`src/rtl/parity_rr_sched_pkg.sv`:
```
// Shared definitions for the parity round-robin scheduler.
//   state_t  : scheduler FSM encoding (IDLE/ACCUM/RESULT)
//   *_DEF    : default geometry constants
package parity_pkg;

  localparam int unsigned NREQ_DEF  = 4;
  localparam int unsigned SIZE_DEF  = 8;
  localparam int unsigned CNT_W_DEF = 8;
  localparam int unsigned ID_W_DEF  = 2;

  typedef enum logic [1:0] {
    IDLE   = 2'd0,
    ACCUM  = 2'd1,
    RESULT = 2'd2
  } state_t;

endpackage

```
`src/rtl/parity_rr_sched_if.sv`:
```
// Request/result bundle of the parity round-robin scheduler.
//   req_valid/req_data/req_last : per-requester word stream (source -> scheduler)
//   req_ready                   : per-requester accept, at most one bit set
//   odd_mode                    : 1 = odd parity, sampled at grant
//   res_valid/res_ready         : result handshake
//   res_parity/res_id/res_count : registered packet result
//   busy                        : scheduler in ACCUM or RESULT
// master = packet sources + result sink, slave = scheduler.
interface parity_rr_sched_if #(
  parameter int unsigned NREQ  = 4,
  parameter int unsigned SIZE  = 8,
  parameter int unsigned CNT_W = 8,
  parameter int unsigned ID_W  = 2
);
  logic [NREQ-1:0]      req_valid;
  logic [NREQ*SIZE-1:0] req_data;
  logic [NREQ-1:0]      req_last;
  logic [NREQ-1:0]      req_ready;
  logic                 odd_mode;
  logic                 res_valid;
  logic                 res_ready;
  logic                 res_parity;
  logic [ID_W-1:0]      res_id;
  logic [CNT_W-1:0]     res_count;
  logic                 busy;

  modport master (
    output req_valid, req_data, req_last, odd_mode, res_ready,
    input  req_ready, res_valid, res_parity, res_id, res_count, busy
  );

  modport slave (
    input  req_valid, req_data, req_last, odd_mode, res_ready,
    output req_ready, res_valid, res_parity, res_id, res_count, busy
  );
endinterface

```
`src/rtl/parity_rr_sched_rr_pick.sv`:
```
// Combinational round-robin picker.
//   req : request vector
//   ptr : highest-priority index; search runs ptr, ptr+1, ... modulo NREQ
//   gnt : one-hot grant (all zero when no request)
//   idx : index of the granted request (0 when no request)
module rr_pick
  import parity_pkg::*;
#(
  parameter int unsigned NREQ = NREQ_DEF,
  parameter int unsigned ID_W = ID_W_DEF
) (
  input  logic [NREQ-1:0] req,
  input  logic [ID_W-1:0] ptr,
  output logic [NREQ-1:0] gnt,
  output logic [ID_W-1:0] idx
);

  logic found;

  always_comb begin
    found = 1'b0;
    idx   = '0;
    for (int unsigned k = 0; k < NREQ; k++) begin
      int unsigned c;
      c = (32'(ptr) + k) % NREQ;
      if (!found && req[c]) begin
        found = 1'b1;
        idx   = ID_W'(c);
      end
    end
    gnt = '0;
    for (int unsigned j = 0; j < NREQ; j++) begin
      gnt[j] = found && (ID_W'(j) == idx);
    end
  end

endmodule

```
`src/rtl/parity_rr_sched.sv`:
```
// Round-robin scheduler sharing one XOR-reduction parity unit between
// NREQ packet sources. One packet is granted at a time; parity is
// accumulated over all its words and a registered result (parity,
// requester id, saturating word count) is presented after the last word.
//   clk   : rising-edge clock
//   rst_n : asynchronous active-low reset
//   bus   : request/result bundle (slave side)
module parity_rr_sched
  import parity_pkg::*;
#(
  parameter int unsigned NREQ  = NREQ_DEF,
  parameter int unsigned SIZE  = SIZE_DEF,
  parameter int unsigned CNT_W = CNT_W_DEF,
  parameter int unsigned ID_W  = ID_W_DEF
) (
  input  logic                  clk,
  input  logic                  rst_n,
  parity_rr_sched_if.slave      bus
);

  state_t           state;
  logic [ID_W-1:0]  rr_ptr;
  logic [ID_W-1:0]  grant_id;
  logic             odd_q;
  logic             acc;
  logic [CNT_W-1:0] cnt;
  logic [NREQ-1:0]  ready_q;
  logic             res_valid_q;
  logic             res_parity_q;
  logic [ID_W-1:0]  res_id_q;
  logic [CNT_W-1:0] res_count_q;
  logic             busy_q;

  logic [NREQ-1:0]  pick_gnt;
  logic [ID_W-1:0]  pick_idx;
  logic [SIZE-1:0]  word;
  logic             word_par;
  logic             hs;
  logic             hs_last;
  logic [CNT_W-1:0] cnt_nxt;
  logic [ID_W-1:0]  ptr_nxt;

  rr_pick #(
    .NREQ (NREQ),
    .ID_W (ID_W)
  ) u_pick (
    .req (bus.req_valid),
    .ptr (rr_ptr),
    .gnt (pick_gnt),
    .idx (pick_idx)
  );

  // ready_q is one-hot on the granted requester during ACCUM, so masking
  // valid/last with it isolates the granted stream.
  always_comb begin
    word = '0;
    for (int unsigned i = 0; i < NREQ; i++) begin
      if (ID_W'(i) == grant_id) word = bus.req_data[i*SIZE +: SIZE];
    end
    word_par = ^word;
    hs       = |(bus.req_valid & ready_q);
    hs_last  = |(bus.req_valid & bus.req_last & ready_q);
    cnt_nxt  = (cnt == '1) ? cnt : cnt + 1'b1;
    ptr_nxt  = (grant_id == ID_W'(NREQ - 1)) ? '0 : grant_id + 1'b1;
  end

  always_ff @(posedge clk or negedge rst_n) begin
    if (!rst_n) begin
      state        <= IDLE;
      rr_ptr       <= '0;
      grant_id     <= '0;
      odd_q        <= 1'b0;
      acc          <= 1'b0;
      cnt          <= '0;
      ready_q      <= '0;
      res_valid_q  <= 1'b0;
      res_parity_q <= 1'b0;
      res_id_q     <= '0;
      res_count_q  <= '0;
      busy_q       <= 1'b0;
    end else begin
      case (state)
        IDLE: begin
          if (|bus.req_valid) begin
            grant_id <= pick_idx;
            odd_q    <= bus.odd_mode;
            acc      <= 1'b0;
            cnt      <= '0;
            ready_q  <= pick_gnt;
            busy_q   <= 1'b1;
            state    <= ACCUM;
          end
        end
        ACCUM: begin
          if (hs) begin
            acc <= acc ^ word_par;
            cnt <= cnt_nxt;
            if (hs_last) begin
              res_parity_q <= acc ^ word_par ^ odd_q;
              res_count_q  <= cnt_nxt;
              res_id_q     <= grant_id;
              res_valid_q  <= 1'b1;
              ready_q      <= '0;
              state        <= RESULT;
            end
          end
        end
        RESULT: begin
          if (bus.res_ready) begin
            res_valid_q <= 1'b0;
            busy_q      <= 1'b0;
            rr_ptr      <= ptr_nxt;
            state       <= IDLE;
          end
        end
        default: state <= IDLE;
      endcase
    end
  end

  assign bus.req_ready  = ready_q;
  assign bus.res_valid  = res_valid_q;
  assign bus.res_parity = res_parity_q;
  assign bus.res_id     = res_id_q;
  assign bus.res_count  = res_count_q;
  assign bus.busy       = busy_q;

endmodule
```
`src/flat_wrapper.sv`:
```
// flat-port wrapper written by rule: the top's interface ports become plain ports
module parity_rr_sched_flat import parity_pkg::*;
#(
  parameter int unsigned NREQ  = NREQ_DEF,
  parameter int unsigned SIZE  = SIZE_DEF,
  parameter int unsigned CNT_W = CNT_W_DEF,
  parameter int unsigned ID_W  = ID_W_DEF
)
  (clk, rst_n, bus_req_valid, bus_req_data, bus_req_last, bus_odd_mode, bus_res_ready, bus_req_ready, bus_res_valid, bus_res_parity, bus_res_id, bus_res_count, bus_busy);
  parity_rr_sched_if #(.NREQ(NREQ), .SIZE(SIZE), .CNT_W(CNT_W), .ID_W(ID_W)) bus_i ();
  input  logic clk;
  input  logic rst_n;
  input wire logic [$bits(bus_i.req_valid)-1:0] bus_req_valid;
  input wire logic [$bits(bus_i.req_data)-1:0] bus_req_data;
  input wire logic [$bits(bus_i.req_last)-1:0] bus_req_last;
  input wire logic [$bits(bus_i.odd_mode)-1:0] bus_odd_mode;
  input wire logic [$bits(bus_i.res_ready)-1:0] bus_res_ready;
  output wire logic [$bits(bus_i.req_ready)-1:0] bus_req_ready;
  output wire logic [$bits(bus_i.res_valid)-1:0] bus_res_valid;
  output wire logic [$bits(bus_i.res_parity)-1:0] bus_res_parity;
  output wire logic [$bits(bus_i.res_id)-1:0] bus_res_id;
  output wire logic [$bits(bus_i.res_count)-1:0] bus_res_count;
  output wire logic [$bits(bus_i.busy)-1:0] bus_busy;
  assign bus_i.req_valid = bus_req_valid;
  assign bus_i.req_data = bus_req_data;
  assign bus_i.req_last = bus_req_last;
  assign bus_i.odd_mode = bus_odd_mode;
  assign bus_i.res_ready = bus_res_ready;
  assign bus_req_ready = bus_i.req_ready;
  assign bus_res_valid = bus_i.res_valid;
  assign bus_res_parity = bus_i.res_parity;
  assign bus_res_id = bus_i.res_id;
  assign bus_res_count = bus_i.res_count;
  assign bus_busy = bus_i.busy;
  parity_rr_sched #(.NREQ(NREQ), .SIZE(SIZE), .CNT_W(CNT_W), .ID_W(ID_W)) u_core (.clk(clk), .rst_n(rst_n), .bus(bus_i));
endmodule
```
`config.mk`:
```
export PLATFORM = ihp-sg13g2
export DESIGN_NAME = parity_rr_sched_flat
export DESIGN_NICKNAME = d
export VERILOG_FILES = /design/src/rtl/parity_rr_sched_pkg.sv /design/src/rtl/parity_rr_sched_if.sv /design/src/rtl/parity_rr_sched_rr_pick.sv /design/src/rtl/parity_rr_sched.sv /design/src/flat_wrapper.sv
export SDC_FILE = /design/constraint.sdc
export NUM_CORES = 1
export LEC_CHECK = 0
export ABC_AREA = 0
export BUFFER_PORTS_ARGS = -buffer_cell sg13g2_buf_2
export CAP_MARGIN = 20
export CELL_PAD_IN_SITES_DETAIL_PLACEMENT = 1
export CELL_PAD_IN_SITES_GLOBAL_PLACEMENT = 1
export CORE_ASPECT_RATIO = 2
export CORE_MARGIN = 17
export CORE_UTILIZATION = 38
export CTS_CLUSTER_DIAMETER = 120
export CTS_CLUSTER_SIZE = 4
export DETAILED_ROUTE_END_ITERATION = 8
export PLACE_DENSITY_LB_ADDON = 0.1
export SLEW_MARGIN = 20
export SYNTH_ARGS = -nofsm -noshare
export SYNTH_HDL_FRONTEND = slang
export SYNTH_HIERARCHICAL = 1
export SYNTH_SLANG_ARGS = --single-unit
```
`constraint.sdc`:
```
create_clock -name clk -period 1.15 [get_ports clk]
set_input_delay 0.2875 -clock clk [delete_from_list [all_inputs] [get_ports clk]]
set_output_delay 0.2875 -clock clk [all_outputs]
set_load 0.005 [all_outputs]
```
# Word-level counts from Yosys, hierarchy flattened

Cells that the tools add are included.

Register bits: 33

$add $sub $neg: 5
Order comparisons: 4
Eq/ne operators: 14
Muxes and demuxes: 43
Bitwise operators: 5
Reductions and logical operators: 28

Operators by type and width:

| cell                | count |
|---|---|
| $mux 8              | 7 |
| $mux 2              | 9 |
| $pmux 8 s2          | 1 |
| $mux 1              | 14 |
| $and 4x4->4         | 3 |
| $lt 2x3->1 const B  | 4 |
| $mux 4              | 3 |
| $reduce_and 4->1    | 3 |
| $reduce_or 4->1     | 3 |
| $reduce_and 3->1    | 3 |
| $add 8x1->8 const B | 1 |
| $bmux 1 s2          | 4 |
| $eq 2x2->1 const A  | 4 |
| $eq 8x8->1 const B  | 1 |
| $pmux 4 s2          | 1 |
| $reduce_xor 8->1    | 1 |
| $logic_and 1x1->1   | 7 |
| $logic_not 2->1     | 3 |
| $ne 2x1->1 const B  | 3 |
| $pmux 1 s2          | 3 |
| $pmux 2 s3          | 1 |
| $reduce_bool 2->1   | 3 |
| $add 2x1->2 const B | 2 |
| $add 2x2->2 const B | 2 |
| other kinds (7)     | 13 |

# Logic depth before layout (Yosys ltp)

Gate-level depths: netlist (run 1).

Depth in word-level cells: 16
Depth in mapped cells: 7
Mapped depth without buffers: 6

# By module

Netlist (run 1), hierarchy kept.

By module, submodules not included:

| module          | times used | cells each | area each (um2) | seq. area each (um2) |
|---|---|---|---|---|
| parity_rr_sched | 1          | 175        | 3303.9          | 1616.6 |
| rr_pick         | 1          | 31         | 297.6           | 0.0 |

# Least setup slack after synthesis (run 1)

OpenSTA, ideal clock, no wires.

Kind: flip-flop to flip-flop
From: register u_core.grant_id[0]
To: register u_core.res_parity_q, in the netlist u_core/bus.res_parity
Arrival time: 1.144 ns
Data required time: 1.028 ns
Setup slack: -0.116 ns
Cell stages (with the launch flop): 8
Clock period less this slack: 1.266 ns
Cell sequence: dfrbpq_1 -> buf_16 -> mux4_1 -> xnor2_1 -> xnor2_1 -> xnor2_1 -> xnor2_1 -> mux2_1

Word-level cells in the longest chain between the ends: 8
Elaborated cells on any way between the ends: 11
Classes of those cells: 3 x eq/ne; 4 x mux; 2 x bitwise; 2 x reduce/logical

RTL lines:

| what                          | RTL line              | RTL |
|---|---|---|
| start: declaration            | parity_rr_sched.sv:23 | `logic [ID_W-1:0] grant_id;` |
| start signal: assignment      | parity_rr_sched.sv:85 | `grant_id <= pick_idx;` |
| $logic_not 2->1               | parity_rr_sched.sv:58 | `if (ID_W'(i) == grant_id) word = bus.req_data[i*SIZE +: SIZE];` |
| $mux 8 (3 in series)          | parity_rr_sched.sv:58 |  |
| $mux 8 (*)                    | parity_rr_sched.sv:58 |  |
| $reduce_xor 8->1 (*)          | parity_rr_sched.sv:60 | `word_par = ^word;` |
| $xor 1x1->1 (*) (2 in series) | parity_rr_sched.sv:99 | `res_parity_q <= acc ^ word_par ^ odd_q;` |
| end signal: assignment        | parity_rr_sched.sv:99 |  |
| end: declaration              | parity_rr_sched.sv:29 | `logic res_parity_q;` |

Every way passes the cells marked *; elsewhere a longest branch is shown, timed or not.
A chain may end at the register's enable or synchronous reset.

# Worst setup path in the final report (run 1)

Ends and elaborated chain as after synthesis.

==> results.py, run 1 <==
metrics = {
    "cts": {
        "clock-root-buffer": "buf_4",
        "cts_buffer_depth": 2,
        "cts.reportedPaths.clkPinSlew_ns": 0.04,
        "clkLatencyLatePin_ns": 0.22,
        "h-tree-depth": 3,
        "cts_tree": "built",
        "cts_buffers": 9,
        "clock_sinks": 33,
    },
    "sta": {
        "min_period_over_period_pct": 110,
        "min_period_ns": 1.27,
        "slew-limit-headroom_pct": 91.0,
        "drv_slew": 0,
        "worst_clock_skew_ns": 0.00707,
        "tightest_slew_ns": 0.226,
        "hold_violations": 0,
        "whs_ns": 0.224,
        "drv_fanout": 0,
        "fmax_mhz": 788,
        "rsz0062_at_grt": "yes",
        "finalSetupViolCount": 2,
        "setup_ws_ns": -0.118,
    },
    "drt": {
        "num_vias": 1874,
        "first_iter_violations": 95,
        "post_drt_wl_per_cell_um": 27.2,
        "dr.pass1.iters": 4,
        "drc": 0,
        "drt-total-wl_um": 8750,
        "antenna_left": 0,
        "viasPerCell": 5.82,
    },
    "grt": {
        "antenna_found_initial": 0,
        "grt-ovfl-total": 0,
        "grt_pass1_wl_um": 13500,
        "grt_pass1_vias": 1941,
        "grt_use_total_pct": 7.30,
        "grt_max_degree": 9,
    },
    "worst_setup_path": {
        "crit_chain": "mux4_1 > xnor2_1 > xnor2_1 > xnor2_1 > xnor2_1 > mux2_1",
        "worstSetupPathType": "flip-flop to flip-flop",
        "arrival_ns": 1.37,
        "cp_max_fo": 6,
        "cpLargestDelayFamily": "XOR/XNOR gates",
        "cp-end-kind": "flip-flop",
        "start_kind": "flip-flop",
        "cp_common_cell": "xnor2_1",
        "crit_required_ns": 1.25,
        "cp_slowest_cell": "dfrbpq_2",
        "path_buf_inv": 0,
        "crit_path_max_incr_delay_ns": 0.26,
    },
    "layout": {
        "syn_to_final_growth_pct": 27.8,
        "final_util_pct": 51.0,
        "layout_commonest_cell": "buf_2",
        "drive_gt1_share_pct": 27.6,
        "diodes": 0,
        "stdcell_area_um2": 4600,
        "final_cell_mix": "69 x buf_2, 36 x buf_1, 31 x dfrbpq_1",
        "finalNetCount": 361,
        "fillerInstances": 640,
    },
    "power": {
        "p_per_area_nw_per_um2": 1140,
        "share_comb_of_total_power_pct": 43.9,
        "pwr-share-seq_pct": 44.6,
        "swShare_pct": 29.8,
        "switchingPower_w": 0.00156,
        "p_int_w": 0.00368,
        "ir_worst_vdd_v": 0.00778,
        "clkPwrFrac_pct": 11.5,
        "p_leak_nw": 271,
    },
    "placed_design": {
        "gp_congestion": 0.479,
        "pre_cts_ws_ns": -0.145,
        "dp_hpwl_um": 7260,
        "dpl_cell_area_um2": 4380,
        "io_buffers": 60,
    },
    "floorplan": {
        "row_count": 35,
        "initial_core_util_pct": 39.9,
        "die_height_um": 172,
        "die_w_um": 103,
        "num_io_pins": 61,
        "dieArea_um2": 17700,
        "nWellTaps": 0,
        "coreArea_um2": 9020,
    },
    "synthesis": {
        "syn-num-nets": 250,
        "postSynthAreaPerCell_um2": 17.5,
        "ys_ff_latch": 33,
        "synth.distinct_cells": 28,
        "syn_inst": 206,
        "synth_warnings": 5,
        "syn_area_um2": 3600,
        "seq_area_frac_synth_pct": 44.9,
    },
    "job": {
        "timing.max_cap.violations": 0,
    },
    "run_status": {
        "violations": "negative setup slack",
        "status": "finished with violations",
    },
    "min_path": {
        "hold_path_class": "input pin to flip-flop",
    },
}
==> through the flow <==
step | total power, W | TNS (ns) | cells
floorplan | 0.00391 | -0.0525 | 206
global placement | 0.00454 | -1.22 | 302
detailed placement | 0.00462 | -1.60 | 302
CTS | 0.00527 | -0.200 | 319
global route | 0.00558 | -0.351 | 322
finish | 0.00524 | -0.214 | 322
==> final timing paths <==
| check | from | endpoint | slack, ns | cells past startpoint |
|---|---|---|---|---|
| worst max register to register | u_core/grant_id[0] | u_core/bus.res_parity | -0.12 | 6 |
| min in group asynchronous | rst_n | u_core/acc | 0.31 | 1 |
| max in group asynchronous | rst_n | u_core/bus.res_parity | 0.54 | 2 |
| worst max-delay path | u_core/grant_id[0] | u_core/bus.res_parity | -0.12 | 6 |
| worst min register to register | u_core/bus.res_count[5] | u_core/bus.res_count[5] | 0.28 | 2 |
| worst min-delay path | bus_res_ready | u_core/state[1] | 0.22 | 2 |
==> cell usage after synthesis <==
library cell | count | area [µm²]
dfrbpq_1 | 33 | 1620
buf_8 | 2 | 47.2
and2_1 | 8 | 72.6
or2_1 | 1 | 9.07
a21oi_1 | 17 | 154
buf_1 | 5 | 36.3
o21ai_1 | 28 | 254
a22oi_1 | 2 | 21.7
and4_1 | 1 | 14.5
a221oi_1 | 4 | 58.1
nand2b_1 | 10 | 90.7
nand2_2 | 1 | 10.9
a21o_1 | 7 | 88.9
xor2_1 | 1 | 14.5
nand4_1 | 1 | 10.9
buf_16 | 1 | 45.4
mux2_2 | 2 | 39.9
nor2b_1 | 5 | 45.4
nand3_1 | 9 | 81.6
nand2_1 | 11 | 79.8
and3_1 | 1 | 12.7
inv_1 | 12 | 65.3
xnor2_1 | 11 | 160
mux2_1 | 7 | 127
nor4_1 | 1 | 10.9
nor2_1 | 14 | 102
nor3_1 | 3 | 27.2
mux4_1 | 8 | 305
==> routing by layer <==
layer	wire (µm)	vias up	part of all wire, %	track usage [%]
Metal4	183	0	2.1	0
Metal3	2470	30	28	7.49
Metal5	0	-	0	0
Metal1	-	993	-	-
Metal2	6100	851	70	24.2
==> worst reg2reg max path, stage delays in order, from the launching register on <==
cell      delay [ns]
dfrbpq_2        0.26
mux4_1          0.26
xnor2_1         0.10
xnor2_1         0.12
xnor2_1         0.16
xnor2_1         0.13
mux2_1          0.12
==> final cells by class <==
type                       count  area, µm²  share of cell area, %
inverter                      12       65.3                   1.42
timing repair buffer         108        949                   20.6
clock inverter                 7       38.1                  0.828
clock buffer                   9        131                   2.84
multi-input combinational    153       1800                   39.1
sequential                    33       1620                   35.2
==> state kept, by name, indices dropped and copies added (netlist names), 2 cells and up <==
signal and count:
u_core/rr_ptr 2, u_core/cnt 8, u_core/bus.res_count 8, u_core/bus.req_ready 4
u_core/state 2, u_core/grant_id 2, u_core/bus.res_id 2
==> logic make-up (layout without fill, tap and decap cells) <==
| group | count (synthesis) | in the layout | synth area share, % |
|---|---|---|---|
| AOI/OAI and AO/OA | 58 | 58 | 16.0 |
| DFF | 33 | 33 | 44.9 |
| and+or+nand+nor | 66 | 66 | 15.8 |
| buffers and inverters | 20 | 136 | 5.39 |
| muxes | 17 | 17 | 13.1 |
| xor gates and xnor gates | 12 | 12 | 4.84 |
==> power by group through the flow <==
stage          registers [W]  clock network (W)  logic (W)
2_1_floorplan        0.00229                  0    0.00162
3_3_place_gp         0.00236                  0    0.00218
3_5_place_dp         0.00236                  0    0.00226
4_1_cts              0.00235           0.000618    0.00230
5_1_grt              0.00238           0.000678    0.00253
6_report             0.00234           0.000600    0.00230
==> repair_timing <==
item | in CTS | in global routing
setup buffers | 1 | 3
resized for setup | 4 | 3
pin swaps | 4 | 4
cloned | 0 | 0
endpoints found under the setup margin | 2 | 14
hold buffers | 0 | 0
Power figures use the tool's default switching activity.
==> inputs of run 2 (changes only) <==
PLACE_DENSITY = 0.83   (was default)
PLACE_DENSITY_LB_ADDON = default   (was 0.1)
==> results.py, run 2 (synthesis gave the netlist of run 1 again) <==
metrics = {
    "layout": {
        "drive_gt1_share_pct": 27.1,
        "finalNetCount": 364,
        "stdcell_area_um2": 4660,
        "diodes": 0,
        "multi_input_area_um2": 1800,
        "register_area_um2": 1620,
        "final_cell_mix": "64 x buf_2, 40 x buf_1, 30 x dfrbpq_1",
        "syn_to_final_growth_pct": 29.4,
        "fillerInstances": 653,
        "layout_commonest_cell": "buf_2",
    },
    "placed_design": {
        "io_buffers": 60,
        "gp_congestion": 0.500,
        "dp_hpwl_um": 7260,
        "pre_cts_ws_ns": -0.169,
        "dpl_cell_area_um2": 4390,
    },
    "sta": {
        "worst_clock_skew_ns": 0.00514,
        "rsz0062_at_grt": "yes",
        "finalSetupViolCount": 2,
        "slew-limit-headroom_pct": 91.4,
        "tightest_slew_ns": 0.217,
        "min_period_ns": 1.30,
        "fmax_mhz": 768,
        "drv_slew": 0,
        "setup_ws_ns": -0.152,
        "drv_fanout": 0,
        "min_period_over_period_pct": 113,
        "hold_violations": 0,
        "whs_ns": 0.211,
        "fin_tns_setup_ns": -0.270,
    },
    "drt": {
        "drt-total-wl_um": 8810,
        "first_iter_violations": 110,
        "post_drt_wl_per_cell_um": 27.1,
        "dr.pass1.iters": 4,
        "viasPerCell": 5.99,
        "num_vias": 1946,
        "drc": 0,
        "antenna_left": 0,
    },
    "worst_setup_path": {
        "start_kind": "flip-flop",
        "cp-end-kind": "flip-flop",
        "crit_required_ns": 1.26,
        "arrival_ns": 1.41,
        "worstSetupPathType": "flip-flop to flip-flop",
        "cp_max_fo": 7,
    },
    "floorplan": {
        "row_count": 35,
        "die_w_um": 103,
        "die_height_um": 172,
        "num_io_pins": 61,
        "nWellTaps": 0,
        "initial_core_util_pct": 39.9,
        "coreArea_um2": 9020,
        "dieArea_um2": 17700,
    },
    "power": {
        "ir_worst_vdd_v": 0.0108,
        "p_leak_nw": 263,
        "p_per_area_nw_per_um2": 1150,
    },
    "cts": {
        "cts.reportedPaths.clkPinSlew_ns": 0.04,
        "cts_buffer_depth": 2,
        "cts_buffers": 9,
        "clkLatencyLatePin_ns": 0.23,
        "clock_sinks": 33,
        "h-tree-depth": 3,
        "cts_tree": "built",
        "clock-root-buffer": "buf_4",
    },
    "grt": {
        "grt_max_degree": 9,
        "grt_pass1_wl_um": 13500,
        "grt-ovfl-total": 0,
        "antenna_found_initial": 0,
        "grt_use_total_pct": 7.25,
        "grt_pass1_vias": 1914,
    },
    "min_path": {
        "hold_path_class": "input pin to flip-flop",
    },
    "run_status": {
        "violations": "negative setup slack",
        "status": "finished with violations",
    },
    "job": {
        "timing.max_cap.violations": 0,
    },
}
[run 2: cell count changes in the layout (fill, tap and decap cells not counted), moves of 2 or more]
| cell | change |
|---|---|
| buf_2 | -5 |
| buf_8 | +2 |
| buf_4 | +2 |
| buf_1 | +4 |
[run 2: per-layer routing]
layer / routed length, µm / vias to the layer above / global-route usage, %
Metal1: - / 1007 / -
Metal2: 5960 / 887 / 24.7
Metal3: 2430 / 52 / 6.98
Metal4: 410 / 0 / 0
Metal5: 0 / - / 0
[run 2: what timing repair did]
item,in CTS,in global routing
hold endpoints to repair,0,0
pin swaps,6,3
setup buffers,3,4
resized for setup,3,5
hold buffers,0,0
setup endpoints to repair,2,12
[run 2: final timing paths]
path / to / slack, ns / start / cells past startpoint
max: u_core/bus.res_parity / -0.15 / u_core/grant_id[1] / 7
min: u_core/state[1] / 0.21 / bus_res_ready / 2
max reg2reg: u_core/bus.res_parity / -0.15 / u_core/grant_id[1] / 7
min reg2reg: u_core/bus.res_count[5] / 0.29 / u_core/bus.res_count[5] / 2
max in group asynchronous: u_core/rr_ptr[1] / 0.58 / rst_n / 2
min in group asynchronous: u_core/cnt[5] / 0.28 / rst_n / 1
[run 2: stage by stage]
stage	total power [W]	std cells	util (%)
2_1_floorplan	0.00391	206	-
3_5_place_dp	0.00468	302	48.7
6_report	0.00538	325	51.7
4_1_cts	0.00537	321	51.2
5_1_grt	0.00571	325	51.7
3_3_place_gp	0.00455	302	48.7
[run 2: power breakdown]
part | internal (W) | switching [W]
registers | 0.00210 | 0.000240
logic | 0.00137 | 0.00107
clock network | 0.000305 | 0.000293
[run 2: final cells by class]
cell class	instances	area share, %
multi-input cells	153	38.5
flip-flops and latches	33	34.8
repair buffers	111	21.6
clock buffers	9	2.80
inverters	12	1.40
clock inverters	7	0.817
[run 2: worst max-delay path: stages (launching register included)]
cell	delay [ns]
dfrbpq_2	0.26
buf_4	0.14
mux4_1	0.16
xnor2_1	0.11
xnor2_1	0.12
xnor2_1	0.16
xnor2_1	0.13
mux2_1	0.11
==> inputs of run 3 (changes only) <==
RECOVER_POWER = 25   (was default)
==> results.py, run 3 (synthesis gave the netlist of run 1 again) <==
metrics = {
    "sta": {
        "fmax_mhz": 768,
        "drv_fanout": 0,
        "finalSetupViolCount": 2,
        "hold_violations": 0,
        "worst_clock_skew_ns": 0.00514,
        "setup_ws_ns": -0.152,
        "slew-limit-headroom_pct": 91.3,
        "drv_slew": 0,
        "min_period_over_period_pct": 113,
        "tightest_slew_ns": 0.217,
        "min_period_ns": 1.30,
        "rsz0062_at_grt": "yes",
    },
    "drt": {
        "antenna_left": 0,
        "drt-total-wl_um": 8810,
        "drc": 0,
        "num_vias": 1945,
        "post_drt_wl_per_cell_um": 27.1,
        "viasPerCell": 5.98,
        "dr.pass1.iters": 4,
        "first_iter_violations": 110,
    },
    "run_status": {
        "status": "finished with violations",
        "violations": "negative setup slack",
    },
    "cts": {
        "h-tree-depth": 3,
        "cts_buffers": 9,
        "cts_buffer_depth": 2,
        "cts.reportedPaths.clkPinSlew_ns": 0.04,
        "clkLatencyLatePin_ns": 0.23,
        "cts_tree": "built",
        "clock-root-buffer": "buf_4",
        "clock_sinks": 33,
        "cts_hold_buf": 0,
    },
    "layout": {
        "layout_commonest_cell": "buf_2",
        "final_util_pct": 51.7,
        "drive_gt1_share_pct": 26.8,
        "stdcell_area_um2": 4660,
        "final_cell_mix": "63 x buf_2, 41 x buf_1, 30 x dfrbpq_1",
        "finalNetCount": 364,
        "syn_to_final_growth_pct": 29.4,
        "diodes": 0,
    },
    "floorplan": {
        "die_w_um": 103,
        "row_count": 35,
        "coreArea_um2": 9020,
        "num_io_pins": 61,
        "initial_core_util_pct": 39.9,
        "dieArea_um2": 17700,
        "nWellTaps": 0,
        "die_height_um": 172,
    },
    "min_path": {
        "hold_path_class": "input pin to flip-flop",
        "hp-start": "bus_res_ready",
        "hold_depth": 2,
        "min_to": "u_core/state[1]",
    },
    "worst_setup_path": {
        "crit_path_max_incr_delay_ns": 0.26,
        "cp-end-kind": "flip-flop",
        "path_buf_inv": 1,
        "r2r-end": "u_core/bus.res_parity",
        "rr_worst_depth": 7,
        "r2r_start": "u_core/grant_id[1]",
        "cp_slowest_cell": "dfrbpq_2",
        "critPathLaunch": "u_core/grant_id[1]",
        "start_kind": "flip-flop",
        "cp_common_cell": "xnor2_1",
        "crit_required_ns": 1.26,
        "r2r_setup_slack_ns": -0.15,
        "cpLargestDelayFamily": "XOR/XNOR gates",
        "worstSetupPathType": "flip-flop to flip-flop",
        "arrival_ns": 1.41,
        "cp_max_fo": 7,
        "crit_chain": "buf_4 > mux4_1 > xnor2_1 > xnor2_1 > xnor2_1 > xnor2_1 > mux2_1",
    },
    "grt": {
        "grt_max_degree": 9,
        "grt-ovfl-total": 0,
        "grt_pass1_wl_um": 13500,
        "antenna_found_initial": 0,
        "grt_use_total_pct": 7.25,
        "grt_pass1_vias": 1914,
    },
    "power": {
        "p_leak_nw": 263,
        "p_per_area_nw_per_um2": 1150,
        "ir_worst_vdd_v": 0.0108,
    },
    "placed_design": {
        "gp_congestion": 0.500,
        "dpl_cell_area_um2": 4390,
        "dp_hpwl_um": 7260,
        "io_buffers": 60,
    },
    "job": {
        "timing.max_cap.violations": 0,
    },
}
[run 3: cell types whose count changed in the layout (fill, tap and decap cells not counted)]
| cell | delta |
|---|---|
| buf_2 | -1 |
| buf_1 | +1 |
[run 3: final cells by class]
type | instances | area (µm²)
clock inverters | 7 | 38.1
inverters | 12 | 65.3
multi-input cells | 153 | 1800
flip-flops and latches | 33 | 1620
repair buffers | 111 | 1010
clock buffers | 9 | 131
fillers | 654 | 4360
[run 3: how the worst max path moves through the flow]
stage / endpoint / cells after the start
2_1_floorplan: u_core/bus.res_parity / 7
3_3_place_gp: u_core/bus.res_parity / 7
3_5_place_dp: u_core/bus.res_parity / 7
4_1_cts: u_core/bus.res_parity / 6
5_1_grt: u_core/bus.res_parity / 7
6_report: u_core/bus.res_parity / 7
[run 3: per-stage QoR]
step	total power (W)	hold slack [ns]	instances	setup slack, ns	setup TNS (ns)
3_5_place_dp	0.00468	0.281	302	-0.169	-1.30
2_1_floorplan	0.00391	0.270	206	-0.0473	-0.0525
6_report	0.00538	0.211	325	-0.152	-0.271
3_3_place_gp	0.00455	0.273	302	-0.103	-0.812
4_1_cts	0.00537	0.202	321	-0.132	-0.238
5_1_grt	0.00571	0.188	325	-0.219	-0.432
[run 3: power by group]
group	internal (W)	total (W)	switching, W
combinational	0.00137	0.00244	0.00107
clock	0.000305	0.000597	0.000293
sequential	0.00210	0.00234	0.000240
total	0.00377	0.00538	0.00160
[run 3: metal layers]
layer / track usage [%] / wire length [µm] / up-vias
Metal1: - / - / 1007
Metal2: 24.7 / 5960 / 886
Metal3: 6.98 / 2440 / 52
Metal4: 0 / 410 / 0
Metal5: 0 / 0 / -
[run 3: timing repair]
action / in CTS / in global routing
pin swaps: 6 / 3
gates resized for setup: 3 / 5
endpoints found under the setup margin: 2 / 12
setup buffers: 3 / 4
endpoints found under the hold margin: 0 / 0
